[src/rtl/reset_sequencer_if.sv]
// Soft-reset request/ack and per-domain reset bundle for reset_sequencer.
// soft_cnt exists only when RST_SEQ_SOFT_COUNT_EN is defined.
interface reset_sequencer_if #(
  parameter int N_STAGES = 3
);
  logic                soft_req;
  logic [N_STAGES-1:0] soft_mask;
  logic                soft_ack;
  logic [N_STAGES-1:0] stage_rst;
  logic                all_ready;
  logic [1:0]          state_o;
`ifdef RST_SEQ_SOFT_COUNT_EN
  logic [7:0]          soft_cnt;

  // master = soft-reset requester / reset consumer, slave = sequencer
  modport master (
    output soft_req, soft_mask,
    input  soft_ack, stage_rst, all_ready, state_o, soft_cnt
  );
  modport slave (
    input  soft_req, soft_mask,
    output soft_ack, stage_rst, all_ready, state_o, soft_cnt
  );
`else
  modport master (
    output soft_req, soft_mask,
    input  soft_ack, stage_rst, all_ready, state_o
  );
  modport slave (
    input  soft_req, soft_mask,
    output soft_ack, stage_rst, all_ready, state_o
  );
`endif
endinterface

[src/rtl/reset_sequencer.sv]
// Staged per-domain reset release with soft re-reset of a stage subset.
// Optional completed-request counter enabled by RST_SEQ_SOFT_COUNT_EN.
module reset_sequencer #(
  parameter int N_STAGES    = 3,
  parameter int HOLD_CYCLES = 16,
  parameter int STAGE_GAP   = 1000,
  parameter int CNT_W       = 24
) (
  input  logic             clk_100mhz,
  input  logic             rst,
  reset_sequencer_if.slave bus
);

  typedef enum logic [1:0] {
    S_HOLD    = 2'd0,
    S_RELEASE = 2'd1,
    S_RUN     = 2'd2,
    S_SOFT    = 2'd3
  } state_e;

  localparam logic [CNT_W-1:0] HOLD_LAST = CNT_W'(HOLD_CYCLES - 1);
  localparam logic [CNT_W-1:0] GAP_LAST  = CNT_W'(STAGE_GAP - 1);

  state_e              state_q, state_d;
  logic [CNT_W-1:0]    cnt_q, cnt_d;
  logic [N_STAGES-1:0] stage_rst_q, stage_rst_d;
  logic [N_STAGES-1:0] pend_q, pend_d;
  logic                first_q, first_d;
  logic                ack_q, ack_d;
  logic [N_STAGES-1:0] rel_low, pend_low;

  // Lowest set bit: next stage to release in power-up and soft sequences.
  assign rel_low  = stage_rst_q & (~stage_rst_q + N_STAGES'(1));
  assign pend_low = pend_q & (~pend_q + N_STAGES'(1));

  always_ff @(posedge clk_100mhz) begin
    if (rst) begin
      state_q     <= S_HOLD;
      cnt_q       <= '0;
      stage_rst_q <= '1;
      pend_q      <= '0;
      first_q     <= 1'b0;
      ack_q       <= 1'b0;
    end else begin
      state_q     <= state_d;
      cnt_q       <= cnt_d;
      stage_rst_q <= stage_rst_d;
      pend_q      <= pend_d;
      first_q     <= first_d;
      ack_q       <= ack_d;
    end
  end

  always_comb begin
    state_d     = state_q;
    cnt_d       = cnt_q;
    stage_rst_d = stage_rst_q;
    pend_d      = pend_q;
    first_d     = first_q;
    ack_d       = 1'b0;
    case (state_q)
      S_HOLD: begin
        if (cnt_q == HOLD_LAST) begin
          stage_rst_d = stage_rst_q & ~rel_low;
          cnt_d       = '0;
          state_d     = S_RELEASE;
        end else begin
          cnt_d = cnt_q + 1'b1;
        end
      end
      S_RELEASE: begin
        if (stage_rst_q == '0) begin
          cnt_d   = '0;
          state_d = S_RUN;
        end else if (cnt_q == GAP_LAST) begin
          stage_rst_d = stage_rst_q & ~rel_low;
          cnt_d       = '0;
        end else begin
          cnt_d = cnt_q + 1'b1;
        end
      end
      S_RUN: begin
        // Blocking on ack_q gives the requester one cycle to drop soft_req.
        if (bus.soft_req && !ack_q) begin
          if (bus.soft_mask == '0) begin
            ack_d = 1'b1;
          end else begin
            pend_d      = bus.soft_mask;
            stage_rst_d = stage_rst_q | bus.soft_mask;
            first_d     = 1'b1;
            cnt_d       = '0;
            state_d     = S_SOFT;
          end
        end
      end
      S_SOFT: begin
        if (pend_q == '0) begin
          ack_d   = 1'b1;
          cnt_d   = '0;
          state_d = S_RUN;
        end else if (cnt_q == (first_q ? HOLD_LAST : GAP_LAST)) begin
          stage_rst_d = stage_rst_q & ~pend_low;
          pend_d      = pend_q & ~pend_low;
          first_d     = 1'b0;
          cnt_d       = '0;
        end else begin
          cnt_d = cnt_q + 1'b1;
        end
      end
      default: state_d = S_HOLD;
    endcase
  end

  assign bus.stage_rst = stage_rst_q;
  assign bus.soft_ack  = ack_q;
  assign bus.all_ready = (state_q == S_RUN);
  assign bus.state_o   = state_q;

`ifdef RST_SEQ_SOFT_COUNT_EN
  logic [7:0] soft_cnt_q;

  always_ff @(posedge clk_100mhz) begin
    if (rst)                               soft_cnt_q <= '0;
    else if (ack_d && soft_cnt_q != 8'hFF) soft_cnt_q <= soft_cnt_q + 8'd1;
  end

  assign bus.soft_cnt = soft_cnt_q;
`endif

endmodule

[src/flat_wrapper.sv]
// flat-port wrapper written by rule: the top's interface ports become plain ports
module reset_sequencer_flat 
#(
  parameter int N_STAGES    = 3,
  parameter int HOLD_CYCLES = 16,
  parameter int STAGE_GAP   = 1000,
  parameter int CNT_W       = 24
)
  (clk_100mhz, rst, bus_soft_req, bus_soft_mask, bus_soft_ack, bus_stage_rst, bus_all_ready, bus_state_o);
  reset_sequencer_if #(.N_STAGES(N_STAGES)) bus_i ();
  input  logic clk_100mhz;
  input  logic rst;
  input wire logic [$bits(bus_i.soft_req)-1:0] bus_soft_req;
  input wire logic [$bits(bus_i.soft_mask)-1:0] bus_soft_mask;
  output wire logic [$bits(bus_i.soft_ack)-1:0] bus_soft_ack;
  output wire logic [$bits(bus_i.stage_rst)-1:0] bus_stage_rst;
  output wire logic [$bits(bus_i.all_ready)-1:0] bus_all_ready;
  output wire logic [$bits(bus_i.state_o)-1:0] bus_state_o;
  assign bus_i.soft_req = bus_soft_req;
  assign bus_i.soft_mask = bus_soft_mask;
  assign bus_soft_ack = bus_i.soft_ack;
  assign bus_stage_rst = bus_i.stage_rst;
  assign bus_all_ready = bus_i.all_ready;
  assign bus_state_o = bus_i.state_o;
  reset_sequencer #(.N_STAGES(N_STAGES), .HOLD_CYCLES(HOLD_CYCLES), .STAGE_GAP(STAGE_GAP), .CNT_W(CNT_W)) u_core (.clk_100mhz(clk_100mhz), .rst(rst), .bus(bus_i));
endmodule
[config.mk]
export PLATFORM = ihp-sg13g2
export DESIGN_NAME = reset_sequencer_flat
export DESIGN_NICKNAME = d
export VERILOG_FILES = /design/src/rtl/reset_sequencer_if.sv /design/src/rtl/reset_sequencer.sv /design/src/flat_wrapper.sv
export SDC_FILE = /design/constraint.sdc
export NUM_CORES = 1
export LEC_CHECK = 0
export BUFFER_PORTS_ARGS = -buffer_cell sg13g2_buf_2
export CELL_PAD_IN_SITES_DETAIL_PLACEMENT = 1
export CELL_PAD_IN_SITES_GLOBAL_PLACEMENT = 2
export CORE_UTILIZATION = 36
export CTS_CLUSTER_SIZE = 7
export DETAILED_ROUTE_END_ITERATION = 8
export PLACE_DENSITY = 0.83
export SLEW_MARGIN = 0
export SYNTH_ARGS = -nofsm -noshare
export SYNTH_HDL_FRONTEND = slang
export SYNTH_SLANG_ARGS = --single-unit
[constraint.sdc]
create_clock -name clk_100mhz -period 1.06 [get_ports clk_100mhz]
set_input_delay 0.053 -clock clk_100mhz [delete_from_list [all_inputs] [get_ports clk_100mhz]]
set_output_delay 0.053 -clock clk_100mhz [all_outputs]
set_load 0.03 [all_outputs]
* Word level (Yosys, flattened, before mapping) *
Cells that the tools add are included.

operators by class
  multiplexer cells = 37
  order comparisons = 0
  shifts and indexed selects = 0
  divide/modulo/power cells = 0
  equality and inequality tests = 15
  add/sub/neg operators = 3
  multiply operators = 0
  bitwise logic cells = 10
  reductions and logical operators = 11

operators with widths
  kind                                                                count
  24-bit two-way mux                                                  7
  24-bit one-hot mux with 4 select lines                              1
  3-bit two-way mux                                                   11
  24-bit by 1-bit adder with 24-bit output (second input constant)    1
  24-bit by 10-bit == test with 1-bit output (second input constant)  1
  24-bit == test                                                      1
  24-bit by 4-bit == test with 1-bit output (second input constant)   1
  3-bit AND                                                           5
  2-bit by 1-bit != test with 1-bit output (second input constant)    6
  3-bit NOT                                                           4
  3-bit one-hot mux with 4 select lines                               1
  10-bit two-way mux                                                  1
  2-bit two-way mux                                                   5
  5-bit AND reduction                                                 2
  3-bit zero test                                                     3
  2-bit one-hot mux with 4 select lines                               1
  1-bit two-way mux                                                   7
  7-bit AND reduction                                                 1
  3-bit by 1-bit adder with 3-bit output (second input constant)      2
  2-bit != test (second input constant)                               3
  3-bit one-hot mux with 2 select lines                               1
  2-bit == test (second input constant)                               2
  1-bit one-hot mux with 2 select lines                               2
  3-bit bitwise OR                                                    1
  other kinds (6)                                                     6

word-level totals
  latch bits = 0
  memories kept = 0
  flip-flop bits (word level) = 34
  input bits = 6
  memory bits (read-only) = 0
  bits in writable memories = 0
  output and inout bits = 7

* Depth between registers and ports, before layout *
Gate-level depths: netlist of the first run.

  word-level depth = 8
  depth in mapped cells = 7

* Worst setup path before layout of the first run *
OpenSTA, ideal clock, no wires.

  path type = reg-to-reg
  start point = register u_core.state_q[0], in the netlist u_core.bus.state_o[0]
  end point = register u_core.cnt_q[18]
  library setup time = 0.122 ns
  required time = 0.938 ns
  arrival time = 1.159 ns
  cell stages (with the launch flop) = 8
  path slack = -0.221 ns
  cell sequence = dfrbpq_1 nand2b_2 inv_2 o21ai_1 nand4_1 buf_4 or3_1 a21oi_1

on the way
  word-level cells in the longest chain between the ends = 3

RTL lines
  element                                                                                            line                   RTL
  from (decl)                                                                                        reset_sequencer.sv:24  state_e state_q, state_d;
  from (signal assigned)                                                                             reset_sequencer.sv:45  state_q <= state_d;
  2-bit == test *                                                                                    -
  via bus_all_ready                                                                                  flat_wrapper.sv:17     output wire logic [$bits(bus_i.all_ready)-1:0] bus_all_ready;
  2-bit by 1-bit != test with 1-bit output (no source line) / 2-bit != test (equally long branches)  -
  2-bit AND reduction (no source line)                                                               -
  to (signal assigned)                                                                               reset_sequencer.sv:46  cnt_q <= cnt_d;
  to (decl)                                                                                          reset_sequencer.sv:25  logic [CNT_W-1:0] cnt_q, cnt_d;

The timed path passes the listed nets; every way through them passes the cells marked *.
A chain may end at the register's enable or synchronous reset.

* Worst setup path after layout of the first run *
  start point = register u_core.cnt_q[5]
  end point = register u_core.cnt_q[20]

on the way
  word-level cells in the longest chain between the ends = 4

RTL lines
  element                                                           line                                                                  RTL
  24-bit by 1-bit adder with 24-bit output (tied with other cells)  reset_sequencer.sv:68, reset_sequencer.sv:79, reset_sequencer.sv:107
  24-bit two-way mux (on tied branches)                             reset_sequencer.sv:101, reset_sequencer.sv:75
  24-bit two-way mux (on tied branches)                             reset_sequencer.sv:97, reset_sequencer.sv:72
  24-bit one-hot mux with 4 select lines *                          reset_sequencer.sv:61                                                 case (state_q)

Every way passes the cells marked *; elsewhere a longest branch is shown, timed or not.

==> metrics.cfg, run 1 <==
[yosys]
synth_seq_cells = 34
ys_warn_count = 1
yosysTopAreaCellShare = 0.438
yosys-top-cells-count = dfrbpq_1 (34), a21oi_1 (24), o21ai_1 (21)
synth.distinct_cells = 32
synthCells = 253
synth_flop_cell = dfrbpq_1
syn-cell-area_um2 = 3810
syn_avg_cell_area_um2 = 15.0
synth_seq_area_share = 0.438
synthTopCellsByArea = dfrbpq_1 (44%), a21oi_1 (5.7%), o21ai_1 (5.0%)
synth_top_cell_by_area = dfrbpq_1
synth.most_common_cell = dfrbpq_1

[floorplanning]
pin_count = 13
initial_utilization = 0.379
taps = 0
die_h_um = 138
num_rows = 26
core_um2 = 10000
die-area_um2 = 19000
die_w_um = 138

[timing]
slew_violations = 0
rsz0062_at_grt = yes
fin_skew_ns = 0.00873
setup_violations = 28
hold_violations = 0
layout_min_cycle_time_ns = 1.20
finalWorstSetupSlack_ns = -0.138
max_freq_mhz = 835
fin_tns_setup_ns = -2.17
tightest_slew_ns = 0.245
fin_crit_sh = 1.13
holdWs_ns = 0.138
drv_fanout = 0
relSlewSlack = 0.902

[run_status]
status = finished, violations left
violations = setup timing

[detailed_routing]
drc = 0
antenna_left = 0
dr.pass1.iters = 4
drtIter0Drc = 166
routed_via_density = 5.71
wirelength_mm = 10.2
num_vias = 2411
route.detailed.wl_per_inst_um = 24.2

[setup_path]
path_class = register to register
crit_path_end_kind = register
required_ns = 1.16
critPathLaunchType = register
crit_arrival_ns = 1.30
path_max_fanout = 6

[grt]
grt_pass1_vias = 2449
globalRouteOverflowTotal = 0
grt_pass1_wl_mm = 15.7
track_usage = 0.0732
grt_antenna_before_repair = 0
grt_max_degree = 9

[finish]
area_delta_synth_final_pct = 47.8
stdcell_area_um2 = 5630
fillerInstances = 732
n_antenna_cell = 0
final_cell_count_no_fill = 422
drive_gt1_frac = 0.280
nNetsFinal = 424

[power_and_ir_drop]
clockPowerShare = 0.267
p_sw_uw = 418
irDropWorstVdd_mv = 4.43
power_uw = 2520
p_seq_frac = 0.688
switching_share = 0.166
share_comb_of_total_power = 0.046
p_int_uw = 2100
power.density_nw_per_um2 = 447
p_leak_uw = 0.257

[place]
place_hpwl_mm = 7.34
place_area_um2 = 4810
place_congestion = 0.449
io_buffers = 12
placedCellCount = 377

[clock_network]
clock-sinks = 34
htree_levels = 3
cts_made_buffers = 9
cts-root-buf = buf_4
clockBufferDepth = 2
clock_latency_ns = 0.23
cts_tree = built
path_clk_slew_ns = 0.05

[flow_run]
cap_violations = 0

[worst_hold_path]
hp-class = input pin to register

[worst max-delay path, cell delays in order, from the launching register on]
cell,delay [ns]
dfrbpq_2,0.20
nand3_1,0.12
buf_4,0.12
nor3_2,0.08
nand4_1,0.14
buf_4,0.13
buf_1,0.08
or3_1,0.13
a21oi_1,0.08
[timing repair]
item,4_1_cts,5_1_grt
resized for setup,44,33
endpoints found under the hold margin,1,0
pin swaps,25,40
endpoints found under the setup margin,30,32
setup buffers,11,18
hold buffers,1,0
[area by class of cell]
cell class | count | area [µm²] | share of cell area
clock inverters | 6 | 32.7 | 0.00580
clock buffers | 9 | 131 | 0.0232
flip-flops and latches | 34 | 1690 | 0.301
repair buffers | 131 | 1240 | 0.220
tie cells | 34 | 247 | 0.0439
multi-input cells | 197 | 2220 | 0.394
inverters | 11 | 67.1 | 0.0119
[stage by stage]
stage | util | setup slack [ns]
after floorplan | - | -0.0865
after global placement | 0.479 | -0.124
after detailed placement | 0.479 | -0.170
after CTS | 0.530 | -0.0860
after global routing | 0.560 | -0.197
final | 0.560 | -0.138
[cell families after synthesis]
| group | synth area share |
|---|---|
| other | 0.00191 |
| buffers and inverters | 0.0439 |
| and+or+nand+nor | 0.318 |
| AOI/OAI and AO/OA | 0.134 |
| xor gates and xnor gates | 0.0458 |
| DFF | 0.438 |
| muxes | 0.0191 |
[power by group through the flow]
stage	sequential, µW	combinational (µW)	clock (µW)
global route	1730	127	766
finish	1730	115	672
detailed placement	1750	92.7	0
CTS	1730	104	691
global placement	1750	89.7	0
floorplan	1750	50.6	0
[worst paths after layout]
check	end	startpoint	slack, ns	cells past startpoint
worst min-delay path	u_core.bus.stage_rst[2]$_SDFFE_PP1P_	bus_soft_mask[2]	0.14	4
worst max register to register	u_core.cnt_q[20]$_SDFFE_PP0P_	u_core.cnt_q[5]$_SDFFE_PP0P_	-0.14	8
worst min register to register	u_core.cnt_q[2]$_SDFFE_PP0P_	u_core.cnt_q[2]$_SDFFE_PP0P_	0.38	3
worst max-delay path	u_core.cnt_q[20]$_SDFFE_PP0P_	u_core.cnt_q[5]$_SDFFE_PP0P_	-0.14	8
[state kept, by name (all words and copies together), names as in the netlist]
signal and flops:
u_core.pend_q 3, u_core.bus.state_o 2, u_core.cnt_q 24, u_core.bus.soft_ack 1
u_core.bus.stage_rst 3, u_core.first_q 1
[per-layer routing]
layer	up-vias	global-route usage	routed length, µm
Metal1	1240	-	-
Metal4	0	0	405
Metal5	-	0	0
Metal3	72	0.107	4080
Metal2	1099	0.198	5740
[cells in the final DEF (no fill, tap or decap), types with 2 or more instances in the layout]
cell type,n
a21oi_1,12
a21oi_2,12
a221oi_1,4
a22oi_1,4
and2_1,8
and3_2,2
and4_1,2
buf_1,83
buf_2,30
buf_4,15
buf_8,11
dfrbpq_1,19
dfrbpq_2,15
inv_1,15
mux2_1,4
nand2_1,11
nand2_2,6
nand2b_1,3
nand2b_2,2
nand3_1,15
nand4_1,12
nor2_1,15
nor2_2,3
nor2b_1,5
nor3_1,8
nor3_2,8
nor4_1,2
nor4_2,9
o21ai_1,21
or2_1,6
or3_1,6
tiehi,34
xnor2_1,11
Note: power is estimated with default switching activity, not from simulation.
==> run 2, diff against run 1 <==
--- a/config.mk
+++ b/config.mk
@@ -11,7 +11,7 @@
 export CORE_UTILIZATION = 36
 export CTS_CLUSTER_SIZE = 7
 export DETAILED_ROUTE_END_ITERATION = 8
-export PLACE_DENSITY = 0.83
+export PLACE_DENSITY = 0.73
 export SLEW_MARGIN = 0
 export SYNTH_ARGS = -nofsm -noshare
 export SYNTH_HDL_FRONTEND = slang
==> run 2 against run 1 <==
Sequential share of layout area grew 0.45 points. Clock power increased by 1%. Sequential power hardly changed. Routed wire length fell by 6.9%. Global-route usage decreased by 0.24 points. Combinational power is 6% lower. The flow still finishes with violations (setup timing). Clock skew increased by 0.00050 ns. Fmax rose by 0.91%. Largest power group unchanged.
==> metrics.cfg, run 2 (synthesis results as in run 1) <==
[run_status]
status = finished, violations left  ; unchanged
violations = setup timing  ; unchanged

[timing]
relSlewSlack = 0.886  ; was 0.902
fin_skew_ns = 0.00923  ; was 0.00873 ns
tightest_slew_ns = 0.285  ; was 0.245 ns
drv_fanout = 0  ; unchanged
max_freq_mhz = 842  ; was 835 MHz
fin_crit_sh = 1.12  ; was 1.13
slew_violations = 0  ; unchanged
rsz0062_at_grt = yes  ; unchanged
finalWorstSetupSlack_ns = -0.127  ; was -0.138 ns
hold_violations = 0  ; unchanged
layout_min_cycle_time_ns = 1.19  ; was 1.20 ns
setup_violations = 26  ; was 28

[setup_path]
required_ns = 1.16  ; about the same
reg2reg_to = u_core.cnt_q[18]$_SDFFE_PP0P_  ; was u_core.cnt_q[20]$_SDFFE_PP0P_
r2r_cells = 8  ; unchanged
crit_chain = nand3_1, buf_1, nor3_2, nand4_1, buf_4, buf_2, or3_1, a21oi_1  ; was nand3_1, buf_4, nor3_2, nand4_1, buf_4, buf_1, or3_1, a21oi_1
crit_arrival_ns = 1.29  ; was 1.30 ns
reg2reg_from = u_core.cnt_q[7]$_SDFFE_PP0P_  ; was u_core.cnt_q[5]$_SDFFE_PP0P_
critPathSlowestCell = dfrbpq_2  ; unchanged
critPathLaunchType = register  ; unchanged
path_class = register to register  ; unchanged
slowest_delay_ns = 0.20  ; about the same
path_max_fanout = 8  ; was 6
r2r_slack_ns = -0.13  ; was -0.14 ns
crit_path_end_kind = register  ; unchanged

[grt]
grt_pass1_vias = 2474  ; was 2,449
grt_util_metal2 = 0.194  ; was 0.198
top_usage_layer = Metal2  ; unchanged
gr-usage-metal3 = 0.101  ; was 0.107
grt_pass1_wl_mm = 15.3  ; was 15.7 mm
globalRouteOverflowTotal = 0  ; unchanged
grt_max_degree = 9  ; unchanged
track_usage = 0.0708  ; was 0.0732
metal4_usage = 0  ; unchanged
grt_antenna_before_repair = 0  ; unchanged

[clock_network]
cts_tree = built  ; unchanged
cts-root-buf = buf_4  ; unchanged
clock_latency_ns = 0.23  ; about the same
cts_made_buffers = 9  ; unchanged
path_clk_slew_ns = 0.05  ; about the same
clock-sinks = 34  ; unchanged
clockBufferDepth = 2  ; unchanged
htree_levels = 3  ; unchanged

[power_and_ir_drop]
p_seq_frac = 0.687  ; was 0.688
share_comb_of_total_power = 0.043  ; was 0.046
clockPowerShare = 0.270  ; was 0.267
p_sw_uw = 411  ; was 418 µW
power.density_nw_per_um2 = 454  ; was 447 nW/µm²
switching_share = 0.163  ; was 0.166
irDropWorstVdd_mv = 6.23  ; was 4.43 mV
p_int_uw = 2110  ; was 2100 µW
p_leak_uw = 0.263  ; was 0.257 µW

[floorplanning]
pin_count = 13  ; unchanged
die_w_um = 138  ; unchanged
initial_utilization = 0.379  ; unchanged
die_h_um = 138  ; unchanged
die-area_um2 = 19000  ; unchanged
core_um2 = 10000  ; unchanged
num_rows = 26  ; unchanged
taps = 0  ; unchanged

[finish]
layout_common_cells = buf_1 (96), tiehi (34), buf_2 (29)  ; was buf_1 (83), tiehi (34), buf_2 (30)
area_delta_synth_final_pct = 45.6  ; was 47.8%
stdcell_area_um2 = 5540  ; was 5630 µm²
largest_register_ffs = 24  ; unchanged
multi_input_area_um2 = 2170  ; was 2220 µm²
n_antenna_cell = 0  ; unchanged
utilization = 0.552  ; was 0.560
drive_gt1_frac = 0.243  ; was 0.280
fillerInstances = 738  ; was 732
layout_commonest_cell = buf_1  ; unchanged
register_area_um2 = 1690  ; unchanged
nNetsFinal = 429  ; was 424
largest_register = u_core.cnt_q  ; unchanged

[detailed_routing]
drtIter0Drc = 176  ; was 166
route.detailed.wl_per_inst_um = 22.3  ; was 24.2 µm
routed_via_density = 5.52  ; was 5.71
drc = 0  ; unchanged
wirelength_mm = 9.53  ; was 10.2 mm
dr.pass1.iters = 4  ; unchanged
num_vias = 2363  ; was 2,411
antenna_left = 0  ; unchanged

[place]
place_congestion = 0.458  ; was 0.449
place_hpwl_mm = 7.08  ; was 7.34 mm
io_buffers = 12  ; unchanged
place_area_um2 = 4860  ; was 4810 µm²

[worst_hold_path]
hold_end = u_core.bus.stage_rst[0]$_SDFFE_PP1P_  ; was u_core.bus.stage_rst[2]$_SDFFE_PP1P_
min_path_cells = 4  ; unchanged
hold_start = bus_soft_mask[0]  ; was bus_soft_mask[2]
hp-class = input pin to register  ; unchanged

[flow_run]
cap_violations = 0  ; unchanged

==> run 2: cell types whose count changed in the layout (fill, tap and decap cells not counted), moves of 2 or more <==
cell     change
nor4_2       -3
nand2_2      -2
nor4_1       +3
buf_4        -2
buf_1       +13
buf_8        -4
nand2_1      +2
==> run 2: repair_timing <==
item,4_1_cts,5_1_grt
hold endpoints to repair,1,0
hold buffers,1,0
gates resized for setup,41,24
setup endpoints to repair,28,32
pin swaps,22,29
setup buffers,19,11
==> run 2: worst max-delay path by stage <==
stage	slack, ns	cells after the start	startpoint	to
after global routing	-0.20	8	u_core.cnt_q[5]$_SDFFE_PP0P_	u_core.cnt_q[18]$_SDFFE_PP0P_
after CTS	-0.10	9	u_core.cnt_q[5]$_SDFFE_PP0P_	u_core.cnt_q[3]$_SDFFE_PP0P_
after global placement	-0.14	7	bus_soft_mask[1]	u_core.cnt_q[23]$_SDFFE_PP0P_
after detailed placement	-0.16	7	bus_soft_mask[1]	u_core.cnt_q[23]$_SDFFE_PP0P_
after floorplan	-0.09	7	u_core.bus.state_o[0]$_SDFFE_PP0P_	u_core.cnt_q[18]$_SDFFE_PP0P_
final	-0.13	8	u_core.cnt_q[7]$_SDFFE_PP0P_	u_core.cnt_q[18]$_SDFFE_PP0P_
==> run 2: routing by layer <==
layer | wire length, µm | vias to the layer above
Metal1 | - | 1257
Metal2 | 5500 | 1072
Metal3 | 3810 | 34
Metal4 | 220 | 0
Metal5 | 0 | -
==> run 2: power by group through the flow <==
stage	combinational (µW)	sequential (µW)	clock, µW
after global routing	122	1730	767
final	108	1730	680
after floorplan	50.6	1750	0
after detailed placement	91.7	1750	0
after CTS	101	1730	702
after global placement	89.5	1750	0
==> run 2: area by class of cell <==
| type | instances | area share |
|---|---|---|
| Timing Repair Buffer | 136 | 0.215 |
| Sequential cell | 34 | 0.305 |
| Multi-Input combinational cell | 197 | 0.391 |
| Tie cell | 34 | 0.0445 |
| Clock inverter | 6 | 0.00589 |
| Inverter | 11 | 0.0128 |
| Clock buffer | 10 | 0.0249 |
==> run 2: stage by stage <==
stage | cells | hold WS (ns) | setup WS [ns] | power [µW] | TNS [ns]
2_1_floorplan | 286 | 0.190 | -0.0865 | 1800 | -0.571
3_3_place_gp | 386 | 0.251 | -0.143 | 1840 | -2.31
3_5_place_dp | 386 | 0.242 | -0.160 | 1840 | -2.86
4_1_cts | 420 | 0.127 | -0.104 | 2530 | -1.72
5_1_grt | 428 | 0.146 | -0.200 | 2620 | -4.52
6_report | 428 | 0.136 | -0.127 | 2520 | -2.16
==> run 2: critical path, delay by kind of cell (launching register included) <==
kind / cells / cell delay [ns]
simple gates: 4 / 0.46
buf+inv: 3 / 0.33
flops: 1 / 0.20
compound gates: 1 / 0.07
==> run 3, diff against run 2 <==
--- a/config.mk
+++ b/config.mk
@@ -12,6 +12,7 @@
 export CTS_CLUSTER_SIZE = 7
 export DETAILED_ROUTE_END_ITERATION = 8
 export PLACE_DENSITY = 0.73
+export SETUP_SLACK_MARGIN = 0.15
 export SLEW_MARGIN = 0
 export SYNTH_ARGS = -nofsm -noshare
 export SYNTH_HDL_FRONTEND = slang
==> run 3 against run 2 <==
The run still ends with setup timing unresolved. Largest power group unchanged. Power increased by 0.66%. Sequential share of layout area fell by 0.89 points. Clock skew decreased by 0.00092 ns. Combinational power is essentially flat. Critical endpoint is now u_core.cnt_q[6]$_SDFFE_PP0P_.
==> metrics.cfg, run 3 (synthesis results as in run 1) <==
[power_and_ir_drop]
power.density_nw_per_um2 = 441  ; was 454 nW/µm²
irDropWorstVdd_mv = 3.12  ; was 6.23 mV
p_leak_uw = 0.256  ; was 0.263 µW

[detailed_routing]
top_layer_used = Metal4  ; unchanged
num_vias = 2344  ; was 2,363
route.detailed.wl_per_inst_um = 22.6  ; was 22.3 µm
drtIter0Drc = 175  ; was 176
wirelength_mm = 9.72  ; was 9.53 mm
wl_metal2_mm = 5.63  ; was 5.50 mm
dr.pass1.iters = 4  ; unchanged
routed_via_density = 5.45  ; was 5.52
antenna_left = 0  ; unchanged
drc = 0  ; unchanged
dr_wl_metal4_um = 170  ; was 220 µm
metal3_length_mm = 3.91  ; was 3.81 mm

[floorplanning]
pin_count = 13  ; unchanged
die_w_um = 138  ; unchanged
die-area_um2 = 19000  ; unchanged
num_rows = 26  ; unchanged
initial_utilization = 0.379  ; unchanged
die_h_um = 138  ; unchanged
taps = 0  ; unchanged
core_um2 = 10000  ; unchanged

[setup_path]
path_max_fanout = 6  ; was 8
crit_chain = buf_2, or2_1, nor3_2, buf_2, nor4_1, o21ai_1, buf_4, a21oi_2  ; was nand3_1, buf_1, nor3_2, nand4_1, buf_4, buf_2, or3_1, a21oi_1
required_ns = 1.18  ; was 1.16 ns
crit_arrival_ns = 1.30  ; was 1.29 ns
crit_path_end_kind = register  ; unchanged
critPathSlowestCell = dfrbpq_2  ; unchanged
slowest_delay_ns = 0.20  ; about the same
path_class = register to register  ; unchanged
critPathLaunchType = register  ; unchanged
path_common_cell = buf_2

[finish]
nNetsFinal = 431  ; was 429
layout_common_cells = buf_1 (79), buf_2 (36), tiehi (34)  ; was buf_1 (96), tiehi (34), buf_2 (29)
n_antenna_cell = 0  ; unchanged
fillerInstances = 729  ; was 738
largest_register = u_core.cnt_q  ; unchanged
register_area_um2 = 1700  ; was 1690 µm²
largest_register_ffs = 24  ; unchanged
drive_gt1_frac = 0.309  ; was 0.243
utilization = 0.571  ; was 0.552
layout_commonest_cell = buf_1  ; unchanged
area_delta_synth_final_pct = 50.8  ; was 45.6%
multi_input_area_um2 = 2200  ; was 2170 µm²

[place]
place_hpwl_mm = 7.16  ; was 7.08 mm
io_buffers = 12  ; unchanged
place_congestion = 0.468  ; was 0.458

[timing]
fin_skew_ns = 0.00831  ; was 0.00923 ns
layout_min_cycle_time_ns = 1.18  ; was 1.19 ns
holdWs_ns = 0.131  ; was 0.136 ns
fin_tns_setup_ns = -2.12  ; was -2.16 ns
max_freq_mhz = 848  ; was 842 MHz
slew_violations = 0  ; unchanged
tightest_slew_ns = 0.310  ; was 0.285 ns
relSlewSlack = 0.876  ; was 0.886
drv_fanout = 0  ; unchanged
hold_violations = 0  ; unchanged
setup_violations = 26  ; unchanged
finalWorstSetupSlack_ns = -0.119  ; was -0.127 ns
fin_crit_sh = 1.11  ; was 1.12
rsz0062_at_grt = yes  ; unchanged

[grt]
grt_pass1_vias = 2551  ; was 2,474
grt_pass1_wl_mm = 15.6  ; was 15.3 mm
globalRouteOverflowTotal = 0  ; unchanged
track_usage = 0.0727  ; was 0.0708
grt_antenna_before_repair = 0  ; unchanged
grt_max_degree = 9  ; unchanged

[clock_network]
cts_tree = built  ; unchanged
cts-root-buf = buf_4  ; unchanged
htree_levels = 3  ; unchanged
clock-sinks = 34  ; unchanged
cts_made_buffers = 9  ; unchanged
path_clk_slew_ns = 0.05  ; about the same
clockBufferDepth = 2  ; unchanged
clock_latency_ns = 0.24  ; was 0.23 ns

[run_status]
violations = setup timing  ; unchanged
status = finished, violations left  ; unchanged

[worst_hold_path]
hp-class = input pin to register  ; unchanged

[flow_run]
cap_violations = 0  ; unchanged

==> run 3: cell count changes in the layout (fill, tap and decap cells not counted), sizes merged <==
| cell | before | now |
|---|---|---|
| buf | 145 | 147 |
==> run 3: final timing paths <==
| path | from | to | slack (ns) | cells past startpoint |
|---|---|---|---|---|
| hold / removal | rst | u_core.first_q$_SDFFE_PP0P_ | 0.13 | 3 |
| setup reg to reg | u_core.cnt_q[7]$_SDFFE_PP0P_ | u_core.cnt_q[6]$_SDFFE_PP0P_ | -0.12 | 8 |
| setup / recovery | u_core.cnt_q[7]$_SDFFE_PP0P_ | u_core.cnt_q[6]$_SDFFE_PP0P_ | -0.12 | 8 |
| hold reg to reg | u_core.bus.stage_rst[2]$_SDFFE_PP1P_ | u_core.bus.stage_rst[2]$_SDFFE_PP1P_ | 0.35 | 2 |
==> run 3: timing repair <==
action / in CTS / in global routing
pin swaps: 25 / 14
setup buffers: 18 / 10
setup endpoints to repair: 34 / 34
gates resized for setup: 35 / 41
endpoints found under the hold margin: 1 / 0
hold buffers: 1 / 0
==> run 3: through the flow <==
| step | total power, µW | cells | setup slack [ns] | instance area [µm²] |
|---|---|---|---|---|
| after floorplan | 1800 | 286 | -0.0836 | 4170 |
| after global placement | 1840 | 385 | -0.0924 | 4940 |
| after detailed placement | 1840 | 385 | -0.162 | 4940 |
| after CTS | 2540 | 420 | -0.0930 | 5440 |
| after global routing | 2630 | 430 | -0.195 | 5740 |
| final | 2530 | 430 | -0.119 | 5740 |
==> run 3: layout make-up <==
cell class	instances	share of cell area
inverter	11	0.0117
multi-input combinational	197	0.384
clock inverter	6	0.00569
tie	34	0.0430
sequential	34	0.296
timing repair buffer	138	0.235
clock buffer	10	0.0240
==> run 3: where the power goes <==
group | internal (µW) | total [µW] | switching, µW
sequential | 1730 | 1730 | 2.55
combinational | 38.8 | 107 | 68.1
clock | 339 | 695 | 356
total | 2110 | 2530 | 427
==> run 3: worst max-delay path: cells and delay by family (launching register included) <==
family,cells,cell delay [ns]
compound gates,2,0.20
simple gates,3,0.29
buf+inv,3,0.37
flops,1,0.20
==> run 3: per-layer routing <==
metal,global-route usage,vias to the layer above
Metal5,0,-
Metal4,0,0
Metal3,0.107,30
Metal2,0.195,1053
Metal1,-,1261
